## src/rtl/usb_utmi_tx_arbiter_if.sv

```systemverilog
// Handshake bundle between the two TX requesters, the UTMI TX port and the
// arbiter status outputs.
interface usb_utmi_tx_arbiter_if;
  logic       req0_valid;
  logic [7:0] req0_data;
  logic       req0_last;
  logic       req0_ready;
  logic       req1_valid;
  logic [7:0] req1_data;
  logic       req1_last;
  logic       req1_ready;
  logic       utmi_txready;
  logic       utmi_rxactive;
  logic [7:0] utmi_data_out;
  logic       utmi_txvalid;
  logic [1:0] grant;
  logic       busy;
  logic       err_underrun;
  logic       err_timeout;

  modport slave (
    input  req0_valid, req0_data, req0_last,
    input  req1_valid, req1_data, req1_last,
    input  utmi_txready, utmi_rxactive,
    output req0_ready, req1_ready,
    output utmi_data_out, utmi_txvalid,
    output grant, busy, err_underrun, err_timeout
  );

  modport master (
    output req0_valid, req0_data, req0_last,
    output req1_valid, req1_data, req1_last,
    output utmi_txready, utmi_rxactive,
    input  req0_ready, req1_ready,
    input  utmi_data_out, utmi_txvalid,
    input  grant, busy, err_underrun, err_timeout
  );
endinterface

```

## src/rtl/usb_utmi_tx_arbiter.sv

```systemverilog
// Packet-granular round-robin arbiter for the SoC-side UTMI TX path with
// rx deferral, inter-packet gap and underrun/txready-stall recovery.
module usb_utmi_tx_arbiter #(
  parameter int unsigned IPG_CYCLES      = 8,
  parameter int unsigned TXREADY_TIMEOUT = 1024
) (
  input logic                   ext_clk_i,
  input logic                   ext_rst_i,
  usb_utmi_tx_arbiter_if.slave  arb_if
);

  localparam logic [7:0]  GapLoad  = 8'(IPG_CYCLES - 1);
  localparam logic [15:0] ToLimit  = 16'(TXREADY_TIMEOUT - 1);

  typedef enum logic [1:0] {IDLE, SEND, DRAIN, GAP} state_e;

  state_e      state_q, state_d;
  logic [1:0]  grant_q, grant_d;
  logic        ptr_q, ptr_d;
  logic        started_q, started_d;
  logic [7:0]  gap_q, gap_d;
  logic [15:0] to_q, to_d;

  logic       selValid;
  logic       selLast;
  logic [7:0] selData;
  logic       inSend;
  logic       accept;
  logic       stall;
  logic       discard;
  logic       favValid;
  logic       othValid;

  // grant_q is one-hot; req1 is selected only when bit 1 is set
  always_comb begin
    selValid = grant_q[1] ? arb_if.req1_valid : arb_if.req0_valid;
    selLast  = grant_q[1] ? arb_if.req1_last  : arb_if.req0_last;
    selData  = grant_q[1] ? arb_if.req1_data  : arb_if.req0_data;
    favValid = ptr_q ? arb_if.req1_valid : arb_if.req0_valid;
    othValid = ptr_q ? arb_if.req0_valid : arb_if.req1_valid;
  end

  assign inSend  = (state_q == SEND);
  assign accept  = inSend && selValid && arb_if.utmi_txready;
  assign stall   = inSend && selValid && !arb_if.utmi_txready;
  assign discard = (state_q == DRAIN) && selValid;

  always_comb begin
    state_d   = state_q;
    grant_d   = grant_q;
    ptr_d     = ptr_q;
    started_d = started_q;
    gap_d     = gap_q;
    to_d      = to_q;
    unique case (state_q)
      IDLE: begin
        if (!arb_if.utmi_rxactive && (arb_if.req0_valid || arb_if.req1_valid)) begin
          state_d   = SEND;
          started_d = 1'b0;
          to_d      = '0;
          if (favValid) grant_d = ptr_q ? 2'b10 : 2'b01;
          else if (othValid) grant_d = ptr_q ? 2'b01 : 2'b10;
        end
      end
      SEND: begin
        if (accept) begin
          to_d      = '0;
          started_d = 1'b1;
          if (selLast) begin
            state_d = GAP;
            gap_d   = GapLoad;
            ptr_d   = grant_q[0];
            grant_d = 2'b00;
          end
        end else if (!selValid) begin
          if (started_q) state_d = DRAIN;
        end else if (to_q == ToLimit) begin
          state_d = DRAIN;
        end else begin
          to_d = to_q + 16'd1;
        end
      end
      DRAIN: begin
        if (discard && selLast) begin
          state_d = GAP;
          gap_d   = GapLoad;
          ptr_d   = grant_q[0];
          grant_d = 2'b00;
        end
      end
      GAP: begin
        if (gap_q == 8'd0) state_d = IDLE;
        else gap_d = gap_q - 8'd1;
      end
      default: state_d = IDLE;
    endcase
  end

  always_ff @(posedge ext_clk_i) begin
    if (ext_rst_i) begin
      state_q   <= IDLE;
      grant_q   <= 2'b00;
      ptr_q     <= 1'b0;
      started_q <= 1'b0;
      gap_q     <= '0;
      to_q      <= '0;
    end else begin
      state_q   <= state_d;
      grant_q   <= grant_d;
      ptr_q     <= ptr_d;
      started_q <= started_d;
      gap_q     <= gap_d;
      to_q      <= to_d;
    end
  end

  // Ready is shared by the SEND handshake and the DRAIN discard path
  always_comb begin
    arb_if.utmi_txvalid  = inSend && selValid;
    arb_if.utmi_data_out = inSend ? selData : 8'h00;
    arb_if.req0_ready    = (accept || discard) && grant_q[0];
    arb_if.req1_ready    = (accept || discard) && grant_q[1];
    arb_if.grant         = grant_q;
    arb_if.busy          = (state_q != IDLE);
    arb_if.err_underrun  = inSend && !selValid && started_q;
    arb_if.err_timeout   = stall && (to_q == ToLimit);
  end

endmodule

```

## src/flat_wrapper.sv

```systemverilog
// flat-port wrapper written by rule: the top's interface ports become plain ports
module usb_utmi_tx_arbiter_flat 
#(
  parameter int unsigned IPG_CYCLES      = 8,
  parameter int unsigned TXREADY_TIMEOUT = 1024
)
  (ext_clk_i, ext_rst_i, arb_if_req0_valid, arb_if_req0_data, arb_if_req0_last, arb_if_req1_valid, arb_if_req1_data, arb_if_req1_last, arb_if_utmi_txready, arb_if_utmi_rxactive, arb_if_req0_ready, arb_if_req1_ready, arb_if_utmi_data_out, arb_if_utmi_txvalid, arb_if_grant, arb_if_busy, arb_if_err_underrun, arb_if_err_timeout);
  usb_utmi_tx_arbiter_if arb_if_i ();
  input logic ext_clk_i;
  input logic ext_rst_i;
  input wire logic [$bits(arb_if_i.req0_valid)-1:0] arb_if_req0_valid;
  input wire logic [$bits(arb_if_i.req0_data)-1:0] arb_if_req0_data;
  input wire logic [$bits(arb_if_i.req0_last)-1:0] arb_if_req0_last;
  input wire logic [$bits(arb_if_i.req1_valid)-1:0] arb_if_req1_valid;
  input wire logic [$bits(arb_if_i.req1_data)-1:0] arb_if_req1_data;
  input wire logic [$bits(arb_if_i.req1_last)-1:0] arb_if_req1_last;
  input wire logic [$bits(arb_if_i.utmi_txready)-1:0] arb_if_utmi_txready;
  input wire logic [$bits(arb_if_i.utmi_rxactive)-1:0] arb_if_utmi_rxactive;
  output wire logic [$bits(arb_if_i.req0_ready)-1:0] arb_if_req0_ready;
  output wire logic [$bits(arb_if_i.req1_ready)-1:0] arb_if_req1_ready;
  output wire logic [$bits(arb_if_i.utmi_data_out)-1:0] arb_if_utmi_data_out;
  output wire logic [$bits(arb_if_i.utmi_txvalid)-1:0] arb_if_utmi_txvalid;
  output wire logic [$bits(arb_if_i.grant)-1:0] arb_if_grant;
  output wire logic [$bits(arb_if_i.busy)-1:0] arb_if_busy;
  output wire logic [$bits(arb_if_i.err_underrun)-1:0] arb_if_err_underrun;
  output wire logic [$bits(arb_if_i.err_timeout)-1:0] arb_if_err_timeout;
  assign arb_if_i.req0_valid = arb_if_req0_valid;
  assign arb_if_i.req0_data = arb_if_req0_data;
  assign arb_if_i.req0_last = arb_if_req0_last;
  assign arb_if_i.req1_valid = arb_if_req1_valid;
  assign arb_if_i.req1_data = arb_if_req1_data;
  assign arb_if_i.req1_last = arb_if_req1_last;
  assign arb_if_i.utmi_txready = arb_if_utmi_txready;
  assign arb_if_i.utmi_rxactive = arb_if_utmi_rxactive;
  assign arb_if_req0_ready = arb_if_i.req0_ready;
  assign arb_if_req1_ready = arb_if_i.req1_ready;
  assign arb_if_utmi_data_out = arb_if_i.utmi_data_out;
  assign arb_if_utmi_txvalid = arb_if_i.utmi_txvalid;
  assign arb_if_grant = arb_if_i.grant;
  assign arb_if_busy = arb_if_i.busy;
  assign arb_if_err_underrun = arb_if_i.err_underrun;
  assign arb_if_err_timeout = arb_if_i.err_timeout;
  usb_utmi_tx_arbiter #(.IPG_CYCLES(IPG_CYCLES), .TXREADY_TIMEOUT(TXREADY_TIMEOUT)) u_core (.ext_clk_i(ext_clk_i), .ext_rst_i(ext_rst_i), .arb_if(arb_if_i));
endmodule
```

## config.mk

```make
export PLATFORM = ihp-sg13g2
export DESIGN_NAME = usb_utmi_tx_arbiter_flat
export DESIGN_NICKNAME = d
export VERILOG_FILES = /design/src/rtl/usb_utmi_tx_arbiter_if.sv /design/src/rtl/usb_utmi_tx_arbiter.sv /design/src/flat_wrapper.sv
export SDC_FILE = /design/constraint.sdc
export NUM_CORES = 1
export LEC_CHECK = 0
export ABC_AREA = 0
export BUFFER_PORTS_ARGS = -buffer_cell sg13g2_buf_2
export CELL_PAD_IN_SITES_DETAIL_PLACEMENT = 0
export CELL_PAD_IN_SITES_GLOBAL_PLACEMENT = 1
export CORE_ASPECT_RATIO = 0.8
export CORE_UTILIZATION = 44
export DETAILED_ROUTE_END_ITERATION = 8
export PLACE_DENSITY = 0.94
export RECOVER_POWER = 25
export SLEW_MARGIN = 20
export SYNTH_ARGS = -nofsm -noshare
export SYNTH_HDL_FRONTEND = slang
export SYNTH_SLANG_ARGS = --single-unit
```

## constraint.sdc

```tcl
create_clock -name ext_clk_i -period 1.37 [get_ports ext_clk_i]
set_input_delay 0.3425 -clock ext_clk_i [delete_from_list [all_inputs] [get_ports ext_clk_i]]
set_output_delay 0.3425 -clock ext_clk_i [all_outputs]
set_load 0.01 [all_outputs]
```

==> results of run 1 <==
==> synthesized netlist by cell type, drive strengths merged, types with 8 or more instances <==
library cell / number
dfrbpq: 30
and2: 8
nand3: 12
a21oi: 31
nor2: 22
nor3: 9
inv: 15
buf: 11
nand2b: 15
nor4: 10
nand2: 29
o21ai: 14
==> critical path: cells and delay by family, from the launching register on <==
family / cells / cell delay (ns)
buf+inv: 1 / 0.09
flops: 1 / 0.20
simple gates: 3 / 0.50
==> logic make-up after synthesis <==
| logic type | Yosys count | share of synthesized area (%) |
|---|---|---|
| xor+xnor | 5 | 2.00 |
| buf+inv | 26 | 5.66 |
| simple gates | 134 | 34.5 |
| mux | 2 | 1.05 |
| flops | 30 | 40.5 |
| other cells | 1 | 0.200 |
| compound gates | 58 | 16.1 |
==> registers in the layout (all words and copies together), names as in the netlist <==
register and count:
u_core.to_q 16, u_core.gap_q 8, u_core.arb_if.grant 2, u_core.state_q 2, u_core.ptr_q 1, u_core.started_q 1
==> final cells by class <==
| class | instances | area (um2) | share of cell area (%) |
|---|---|---|---|
| Multi-Input combinational cell | 199 | 1950 | 43.1 |
| Inverter | 15 | 87.1 | 1.92 |
| Sequential cell | 30 | 1490 | 32.8 |
| Clock buffer | 9 | 131 | 2.88 |
| Timing Repair Buffer | 74 | 648 | 14.3 |
| Tie cell | 30 | 218 | 4.81 |
| Clock inverter | 2 | 10.9 | 0.240 |
==> through the flow <==
stage / power (W) / instance area, um2
after CTS: 0.00199 / 4430
after detailed placement: 0.00151 / 4240
final: 0.00199 / 4530
after global placement: 0.00150 / 4240
after global routing: 0.00207 / 4530
after floorplan: 0.00140 / 3840
==> where the power goes <==
group	total [W]	switching, W	internal [W]
sequential	0.00123	0.0000174	0.00121
clock	0.000471	0.000227	0.000244
combinational	0.000285	0.000166	0.000119
==> repair_timing <==
item                       CTS  global route
setup endpoints to repair   11            18
pin swaps                    3             9
gates resized for setup      8            15
gates cloned                 0             0
setup buffers                5             8
==> how the worst max path moves through the flow <==
stage | start | endpoint | slack [ns] | cells after the start
6_report | u_core.to_q[8] | arb_if_err_timeout | 0.02 | 4
5_1_grt | u_core.to_q[10] | u_core.state_q[1] | -0.07 | 6
4_1_cts | u_core.to_q[15] | arb_if_err_timeout | 0.0004 | 4
3_5_place_dp | arb_if_req0_valid | u_core.to_q[6] | 0.02 | 6
3_3_place_gp | arb_if_req1_valid | u_core.to_q[15] | 0.05 | 7
2_1_floorplan | arb_if_req0_valid | u_core.to_q[1] | 0.17 | 6
==> layer usage <==
| metal | part of all wire (%) | vias up | track usage [%] |
|---|---|---|---|
| Metal3 | 50 | 35 | 11.5 |
| Metal5 | 0 | - | 0 |
| Metal4 | 2.6 | 0 | 0 |
| Metal2 | 48 | 882 | 14.4 |
| Metal1 | - | 1102 | - |
==> summary.md, run 1 <==
| Metric | Value |
|---|---|
| Outcome | finished clean |
| Vias | 2,019 |
| Gr ovfl total | 0 |
| Finished Layout Cells | 359 |
| Hold Path Stages | 2 |
| Drt wl/cell | 20.6 um |
| Dpl ws | 0.0198 ns |
| Area Overhead vs Synth | 25.0% |
| Sequential share of the synthesized area | 40.5% |
| Clock sink count | 30 |
| Worst-skew pair later-pin latency | 0.23 ns |
| Yosys cell types | 33 |
| Most frequent cells in the layout | 44 x buf_2, 31 x a21oi_1, 30 x tiehi |
| Leak | 236 nW |
| IO buf count | 39 |
| Root Driver | buf_4 |
| Final Cycle Share | 98.6% |
| Number of max-cap violations | 0 |
| #FFs+latches synth | 30 |
| Tap cells | 0 |
| Initial cell density of the core | 45.3% |
| Slew @ Worst Pin | 0.270 ns |
| Num ports | 40 |
| WHS | 0.304 ns |
| Syn Inst Count | 256 |
| CP endpoint kind | output pin |
| Worst Skew | 0.00826 ns |
| Slowest stage delay, CP | 0.20 ns |
| DR WL Metal4 | 194 um |
| Worst r2r src | u_core.to_q[8] |
| Avg Cell Area, Syn | 14.2 um2 |
| CTS tree | built |
| Initial antenna violation count | 0 |
| Setup Crit Path Kind | flip-flop to output pin |
| Vias per inst | 5.62 |
| Post-route minimum period | 1.35 ns |
| Core area | 8000 um2 |
| Layout cell share with drive strength beyond 1 | 20.6% |
| 1st-pass router iterations | 4 |
| Most common cell after layout, fill and taps aside | buf_2 |
| Hold buffer count at CTS | 0 |
| Die X-Extent | 136 um |
| First-pass GRT wire length | 11.7 mm |
| Critical path, cell by cell | and4_2 -> and4_1 -> and3_1 -> buf_2 |
| Rows | 21 |
| DRT antenna net count | 0 |
| Cell Pwr Density | 438 nW/um2 |
| Top cell type's share of synthesized area | 40.5% |
| Die Area | 15,900 um2 |
| Worst-path maximum fanout | 3 |
| Ant. Diodes | 0 |
| Hold Path Sink | u_core.gap_q[7] |
| Top FF cell, synth | dfrbpq_1 |
| Clock Pin Slew Worst Setup and Hold Paths | 0.04 ns |
| Initial DRC count | 96 |
| Worst R2R Path Depth | 6 |
| Slew HR | 89.2% |
| Unrepaired setup endpoints after global routing | yes |
| Fill cells | 455 |
| CTS H-Tree Depth | 3 |
| Reg2Reg Capture Point | u_core.state_q[1] |
| Max-slew violations | 0 |
| Critical path required time | 1.03 ns |
| Final setup fails | 0 |
| Post-synth top area cell | dfrbpq_1 |
| Worst Hold Class | flip-flop to flip-flop |
| GRT Util Overall | 6.43% |
| CP Launch Type | flip-flop |
| Arrival @ worst endpoint | 1.01 ns |
| Layout Utilization | 56.6% |
| Final wirelength | 7.38 mm |
| Layout Nets | 383 |
| Worst R2R Setup Slack | 0.06 ns |
| # DRC | 0 |
| DP Cell Count | 336 |
| Final hold vios | 0 |
| Final Wtd Congestion | 0.437 |
| Max-fanout violation count | 0 |
| Cell area after synthesis | 3630 um2 |
| VDD IR-drop max | 5.05 mV |
| Hold path startpoint | u_core.gap_q[7] |
| Metal3 wire len | 3.66 mm |
| Fmax | 741 MHz |
| Total negative setup slack | 0 ns |
| Cts bufs inserted | 9 |
| Crit-path slowest cell | dfrbpq_2 |
| Largest net degree at the start of global routing | 9 |
| Die Y | 116 um |
| Synth area leaders | dfrbpq_1 41%, a21oi_1 7.8%, nand2_1 5.6% |
| Number of global-route vias before repair | 2,032 |
| Clk buf depth | 2 |
| PnR worst setup slack | 0.0196 ns |
| YS warnings | 1 |
| Post-DP HPWL | 5.64 mm |
| Metal2 wire length | 3.53 mm |
No activity file was read; power rests on OpenSTA's default activity.
==> run 2: changes to the inputs <==
Settings changed: GPL_ROUTABILITY_DRIVEN from default to 0, RECOVER_POWER 25 to default.
==> summary.md, run 2 (synthesis gave the netlist of run 1 again) <==
| Metric | Value |
|---|---|
| Outcome | finished clean |
| Initial cell density of the core | 45.3% (unchanged) |
| Critical path required time | 1.03 ns (about the same) |
| CTS tree | built |
| Core area | 8000 um2 (unchanged) |
| CTS H-Tree Depth | 3 (unchanged) |
| Num ports | 40 (unchanged) |
| Max-fanout violation count | 0 (unchanged) |
| CP Launch Type | flip-flop |
| Vias per inst | 5.63 (about the same) |
| Largest registers | u_core.to_q x16, u_core.gap_q x8 |
| Drt wl/cell | 20.5 um (-0.14%) |
| VDD IR-drop max | 5.05 mV (about the same) |
| Area Overhead vs Synth | 25.3% |
| Finished Layout Cells | 359 (unchanged) |
| Critical path, cell by cell | and4_2 -> and4_1 -> and3_1 -> buf_2 |
| First-pass GRT wire length | 11.7 mm (unchanged) |
| Cell Pwr Density | 438 nW/um2 (-0.11%) |
| WHS | 0.303 ns (-0.00160 ns) |
| Hold buffer count at CTS | 0 (unchanged) |
| Fill cells | 452 (-0.66%) |
| Post-route minimum period | 1.35 ns (-0.000575 ns) |
| Arrival @ worst endpoint | 1.01 ns (about the same) |
| Cell Area, Placed | 4240 um2 (unchanged) |
| Most common cell after layout, fill and taps aside | buf_2 |
| Dpl ws | 0.0198 ns (unchanged) |
| Die Y | 116 um (unchanged) |
| Clock sink count | 30 (unchanged) |
| Layout Utilization | 56.8% (+0.16 points) |
| Setup Crit Path Kind | flip-flop to output pin |
| Number of global-route vias before repair | 2,032 (unchanged) |
| 1st-pass router iterations | 4 (unchanged) |
| Clk buf depth | 2 (unchanged) |
| Crit-path slowest cell | dfrbpq_2 |
| Worst Hold Class | flip-flop to flip-flop |
| Gr ovfl total | 0 (unchanged) |
| Fmax | 741 MHz (about the same) |
| Slew HR | 89.2% (about the same) |
| Initial DRC count | 82 (-15%) |
| Final setup fails | 0 (unchanged) |
| GRT Util Overall | 6.43% (unchanged) |
| Vias | 2,020 (+0.050%) |
| Die Area | 15,900 um2 (unchanged) |
| Worst-skew pair later-pin latency | 0.23 ns (about the same) |
| Largest Register | u_core.to_q |
| DP Cell Count | 336 (unchanged) |
| Post-DP HPWL | 5.64 mm (unchanged) |
| Final wirelength | 7.37 mm (-0.14%) |
| Die X-Extent | 136 um (unchanged) |
| Largest net degree at the start of global routing | 9 (unchanged) |
| Ant. Diodes | 0 (unchanged) |
| Slew @ Worst Pin | 0.270 ns (-0.00000477 ns) |
| Area of the multi-input gates | 1950 um2 (about the same) |
| Root Driver | buf_4 |
| Max-slew violations | 0 (unchanged) |
| Max FFs per register | 16 (unchanged) |
| Rows | 21 (unchanged) |
| CP endpoint kind | output pin |
| Worst Skew | 0.00826 ns (-0.000000680 ns) |
| Final Cycle Share | 98.5% (about the same) |
| Layout Nets | 383 (unchanged) |
| Final hold vios | 0 (unchanged) |
| Layout cell share with drive strength beyond 1 | 21.7% (+1.1 points) |
| Worst-path maximum fanout | 3 (unchanged) |
| PnR worst setup slack | 0.0201 ns (+0.000575 ns) |
| # DRC | 0 (unchanged) |
| Register area | 1490 um2 (+0.12%) |
| Cts bufs inserted | 9 (unchanged) |
| IO buf count | 39 (unchanged) |
| Number of max-cap violations | 0 (unchanged) |
| Initial antenna violation count | 0 (unchanged) |
| Slowest stage delay, CP | 0.20 ns (about the same) |
| Clock Pin Slew Worst Setup and Hold Paths | 0.04 ns (about the same) |
| Leak | 236 nW (about the same) |
| Tap cells | 0 (unchanged) |
| Unrepaired setup endpoints after global routing | yes |
| DRT antenna net count | 0 (unchanged) |
| Most frequent cells in the layout | 45 x buf_2, 31 x a21oi_1, 30 x tiehi |
| Fin area | 4540 um2 (+0.28%) |
[run 2: through the flow]
step | total power, W | TNS (ns)
2_1_floorplan | 0.00140 | 0
3_3_place_gp | 0.00150 | 0
3_5_place_dp | 0.00151 | 0
4_1_cts | 0.00199 | 0
5_1_grt | 0.00208 | -0.128
6_report | 0.00199 | 0
[run 2: area by class of cell]
class | count | share of cell area, %
Clock inverter | 2 | 0.240
Clock buffer | 9 | 2.88
Tie cell | 30 | 4.79
Inverter | 15 | 1.92
Multi-Input combinational cell | 199 | 43.0
Sequential cell | 30 | 32.7
Timing Repair Buffer | 74 | 14.5
[run 2: final timing paths]
kind,start,end,slack (ns),cells past startpoint
worst max-delay path,u_core.to_q[8],arb_if_err_timeout,0.02,4
worst min-delay path,u_core.gap_q[7],u_core.gap_q[7],0.30,2
worst max register to register,u_core.to_q[8],u_core.state_q[1],0.06,6
worst min register to register,u_core.gap_q[7],u_core.gap_q[7],0.30,2
[run 2: critical path, delay by kind of cell (launching register included)]
kind,cells,cell delay (ns)
flip-flops,1,0.20
buffers and inverters,1,0.09
AND/OR/NAND/NOR,3,0.50
[run 2: timing repair]
action / in CTS / in global routing
setup endpoints to repair: 11 / 18
resized for setup: 8 / 15
pin swaps: 3 / 9
setup buffers: 5 / 8
[run 2: power by group]
| group | internal (W) | switching (W) | total (W) |
|---|---|---|---|
| Combinational | 0.000122 | 0.000166 | 0.000288 |
| Sequential | 0.00121 | 0.0000176 | 0.00123 |
| Clock | 0.000244 | 0.000226 | 0.000471 |
[run 2: metal layers]
metal,track usage (%),vias up,wire (um)
Metal4,0,0,186
Metal3,11.5,35,3660
Metal5,0,-,0
Metal1,-,1101,-
Metal2,14.4,884,3530
==> run 3: changes to the inputs <==
==> constraint.sdc (replaced) <==
create_clock -name ext_clk_i -period 1.37 [get_ports ext_clk_i]
set_input_delay 0.2055 -clock ext_clk_i [delete_from_list [all_inputs] [get_ports ext_clk_i]]
set_output_delay 0.2055 -clock ext_clk_i [all_outputs]
set_load 0.01 [all_outputs]
==> summary.md, run 3 (synthesis gave the netlist of run 1 again) <==
| Metric | Value |
|---|---|
| Outcome | finished clean |
| Hold buffer count at CTS | 0 (unchanged) |
| DR WL Metal4 | 187 um (+0.54%) |
| Gr ovfl total | 0 (unchanged) |
| Slew HR | 89.3% (about the same) |
| CP Launch Type | flip-flop |
| Hold Path Stages | 4 (+2) |
| Clock Pin Slew Worst Setup and Hold Paths | 0.04 ns (about the same) |
| Final setup fails | 0 (unchanged) |
| Worst Setup EP | arb_if_err_timeout |
| Die X-Extent | 136 um (unchanged) |
| Worst-path maximum fanout | 4 (+1) |
| Ant. Diodes | 0 (unchanged) |
| Fill cells | 460 (+1.8%) |
| Core area | 8000 um2 (unchanged) |
| Worst path depth | 4 (unchanged) |
| Number of global-route vias before repair | 2,020 (-0.59%) |
| Layout cell share with drive strength beyond 1 | 18.9% (-2.8 points) |
| Leak | 241 nW (+1.9%) |
| Reg2Reg Capture Point | u_core.to_q[10] |
| Worst Skew | 0.00340 ns (-0.00486 ns) |
| # DRC | 0 (unchanged) |
| Initial DRC count | 109 (+33%) |
| Max layer used | Metal4 |
| Largest net degree at the start of global routing | 9 (unchanged) |
| Metal2 wire length | 3.43 mm (-2.7%) |
| Cell Pwr Density | 442 nW/um2 (+1.0%) |
| Critical path, cell by cell | nor4_2 -> and4_1 -> and3_1 -> buf_2 |
| Most common cell after layout, fill and taps aside | buf_2 |
| CP endpoint kind | output pin |
| IO buf count | 39 (unchanged) |
| Worst Hold Class | primary input to flip-flop |
| Final Cycle Share | 94.0% (-4.5 points) |
| Arrival @ worst endpoint | 1.08 ns (+0.07 ns) |
| Critical path required time | 1.16 ns (+0.13 ns) |
| Post-route minimum period | 1.29 ns (-0.0620 ns) |
| Setup Crit Path Kind | flip-flop to output pin |
| Metal3 wire len | 3.55 mm (-3.0%) |
| 1st-pass router iterations | 4 (unchanged) |
| Cell family with most CP delay | simple AND/OR/NAND/NOR gates |
| Max-slew violations | 0 (unchanged) |
| Drt wl/cell | 20.5 um (about the same) |
| Worst r2r src | u_core.arb_if.grant[1] |
| GRT Util Overall | 6.18% (-0.25 points) |
| Fmax | 776 MHz (+4.8%) |
| Crit-path slowest cell | dfrbpq_1 |
| DRT antenna net count | 0 (unchanged) |
| Register area | 1470 um2 (-0.98%) |
| Max-fanout violation count | 0 (unchanged) |
| Rows | 21 (unchanged) |
| Area of the multi-input gates | 1950 um2 (-0.19%) |
| Total negative setup slack | 0 ns (unchanged) |
| Layout Utilization | 55.1% (-1.6 points) |
| Die Area | 15,900 um2 (unchanged) |
| VDD IR-drop max | 6.94 mV (+38%) |
| Initial antenna violation count | 0 (unchanged) |
| First-pass GRT wire length | 11.4 mm (-2.5%) |
| Max FFs per register | 16 (unchanged) |
| Largest Register | u_core.to_q |
| Worst R2R Path Depth | 6 (unchanged) |
| Root Driver | buf_4 |
| Slowest stage delay, CP | 0.22 ns (+0.02 ns) |
| Largest registers | u_core.to_q x16, u_core.gap_q x8 |
| Final hold vios | 0 (unchanged) |
| Cts bufs inserted | 9 (unchanged) |
| Worst R2R Setup Slack | 0.11 ns (+0.05 ns) |
| Tap cells | 0 (unchanged) |
| Vias per inst | 5.76 (+2.3%) |
| Post-DP HPWL | 5.66 mm (+0.42%) |
| Initial cell density of the core | 45.3% (unchanged) |
| Layout Nets | 373 (-2.6%) |
| Hold path startpoint | arb_if_utmi_rxactive |
| CTS tree | built |
| Clk buf depth | 2 (unchanged) |
| Most frequent cells in the layout | 46 x buf_2, 31 x a21oi_1, 30 x tiehi |
| Unrepaired setup endpoints after global routing | no |
| Die Y | 116 um (unchanged) |
| Crit path launch | u_core.to_q[12] |
| Num ports | 40 (unchanged) |
| Number of max-cap violations | 0 (unchanged) |
| CP bufs+invs | 1 (unchanged) |
| Worst-skew pair later-pin latency | 0.22 ns (about the same) |
| CTS H-Tree Depth | 3 (unchanged) |
| Vias | 2,009 (-0.54%) |
| Slew @ Worst Pin | 0.269 ns (-0.00119 ns) |
| Final wirelength | 7.17 mm (-2.8%) |
| Clock sink count | 30 (unchanged) |
| Area Overhead vs Synth | 21.7% |
## run 3: changes by cell type in the layout (fill, tap and decap cells not counted), moves of 3 or more
| cell | before | now |
|---|---|---|
| buf_1 | 25 | 18 |
| buf_4 | 12 | 9 |
| dfrbpq_1 | 20 | 28 |
| dfrbpq_2 | 10 | 2 |
## run 3: report_power, final
| part | internal [W] | switching, W | total (W) |
|---|---|---|---|
| Sequential | 0.00121 | 0.0000155 | 0.00123 |
| Clock | 0.000244 | 0.000205 | 0.000449 |
| Combinational | 0.000111 | 0.000165 | 0.000276 |
| Total | 0.00157 | 0.000385 | 0.00195 |
## run 3: timing repair
action / 4_1_cts / 5_1_grt
pin swaps: 0 / 6
setup endpoints to repair: 1 / 13
cloned: 0 / 0
resized for setup: 0 / 7
setup buffers: 1 / 6
## run 3: worst min-delay path by stage
| stage | to | slack, ns |
|---|---|---|
| final | u_core.arb_if.grant[1] | 0.25 |
| after detailed placement | u_core.gap_q[3] | 0.30 |
| after floorplan | u_core.state_q[1] | 0.26 |
| after global placement | u_core.gap_q[7] | 0.29 |
| after CTS | u_core.arb_if.grant[1] | 0.24 |
| after global routing | u_core.arb_if.grant[1] | 0.24 |
## run 3: per-layer routing
| layer | vias to the layer above | global-route usage [%] |
|---|---|---|
| Metal5 | - | 0 |
| Metal4 | 0 | 0.199 |
| Metal3 | 41 | 11.4 |
| Metal2 | 890 | 13.3 |
| Metal1 | 1078 | - |
## run 3: worst register-to-register path, stage by stage (launching register included)
cell      delay, ns
dfrbpq_2       0.21
mux2_2         0.16
buf_2          0.12
a21oi_1        0.19
nor4_1         0.23
and2_1         0.17
o21ai_1        0.07
## run 3: through the flow
stage               total power (W)  cells  instance area [um2]  worst slack, ns  hold slack (ns)
global route                0.00204    349                 4410          0.00365            0.243
detailed placement          0.00150    331                 4200           0.0980            0.304
global placement            0.00150    331                 4200            0.152            0.292
floorplan                   0.00140    285                 3840            0.230            0.261
CTS                         0.00196    343                 4350           0.0170            0.239
finish                      0.00195    349                 4410           0.0822            0.252
## run 3: final cells by class
type	instances	area share, %
Clock buffer	9	2.96
Clock inverter	2	0.247
Timing Repair Buffer	64	12.4
Sequential cell	30	33.4
Inverter	15	1.89
Multi-Input combinational cell	199	44.2
Tie cell	30	4.93
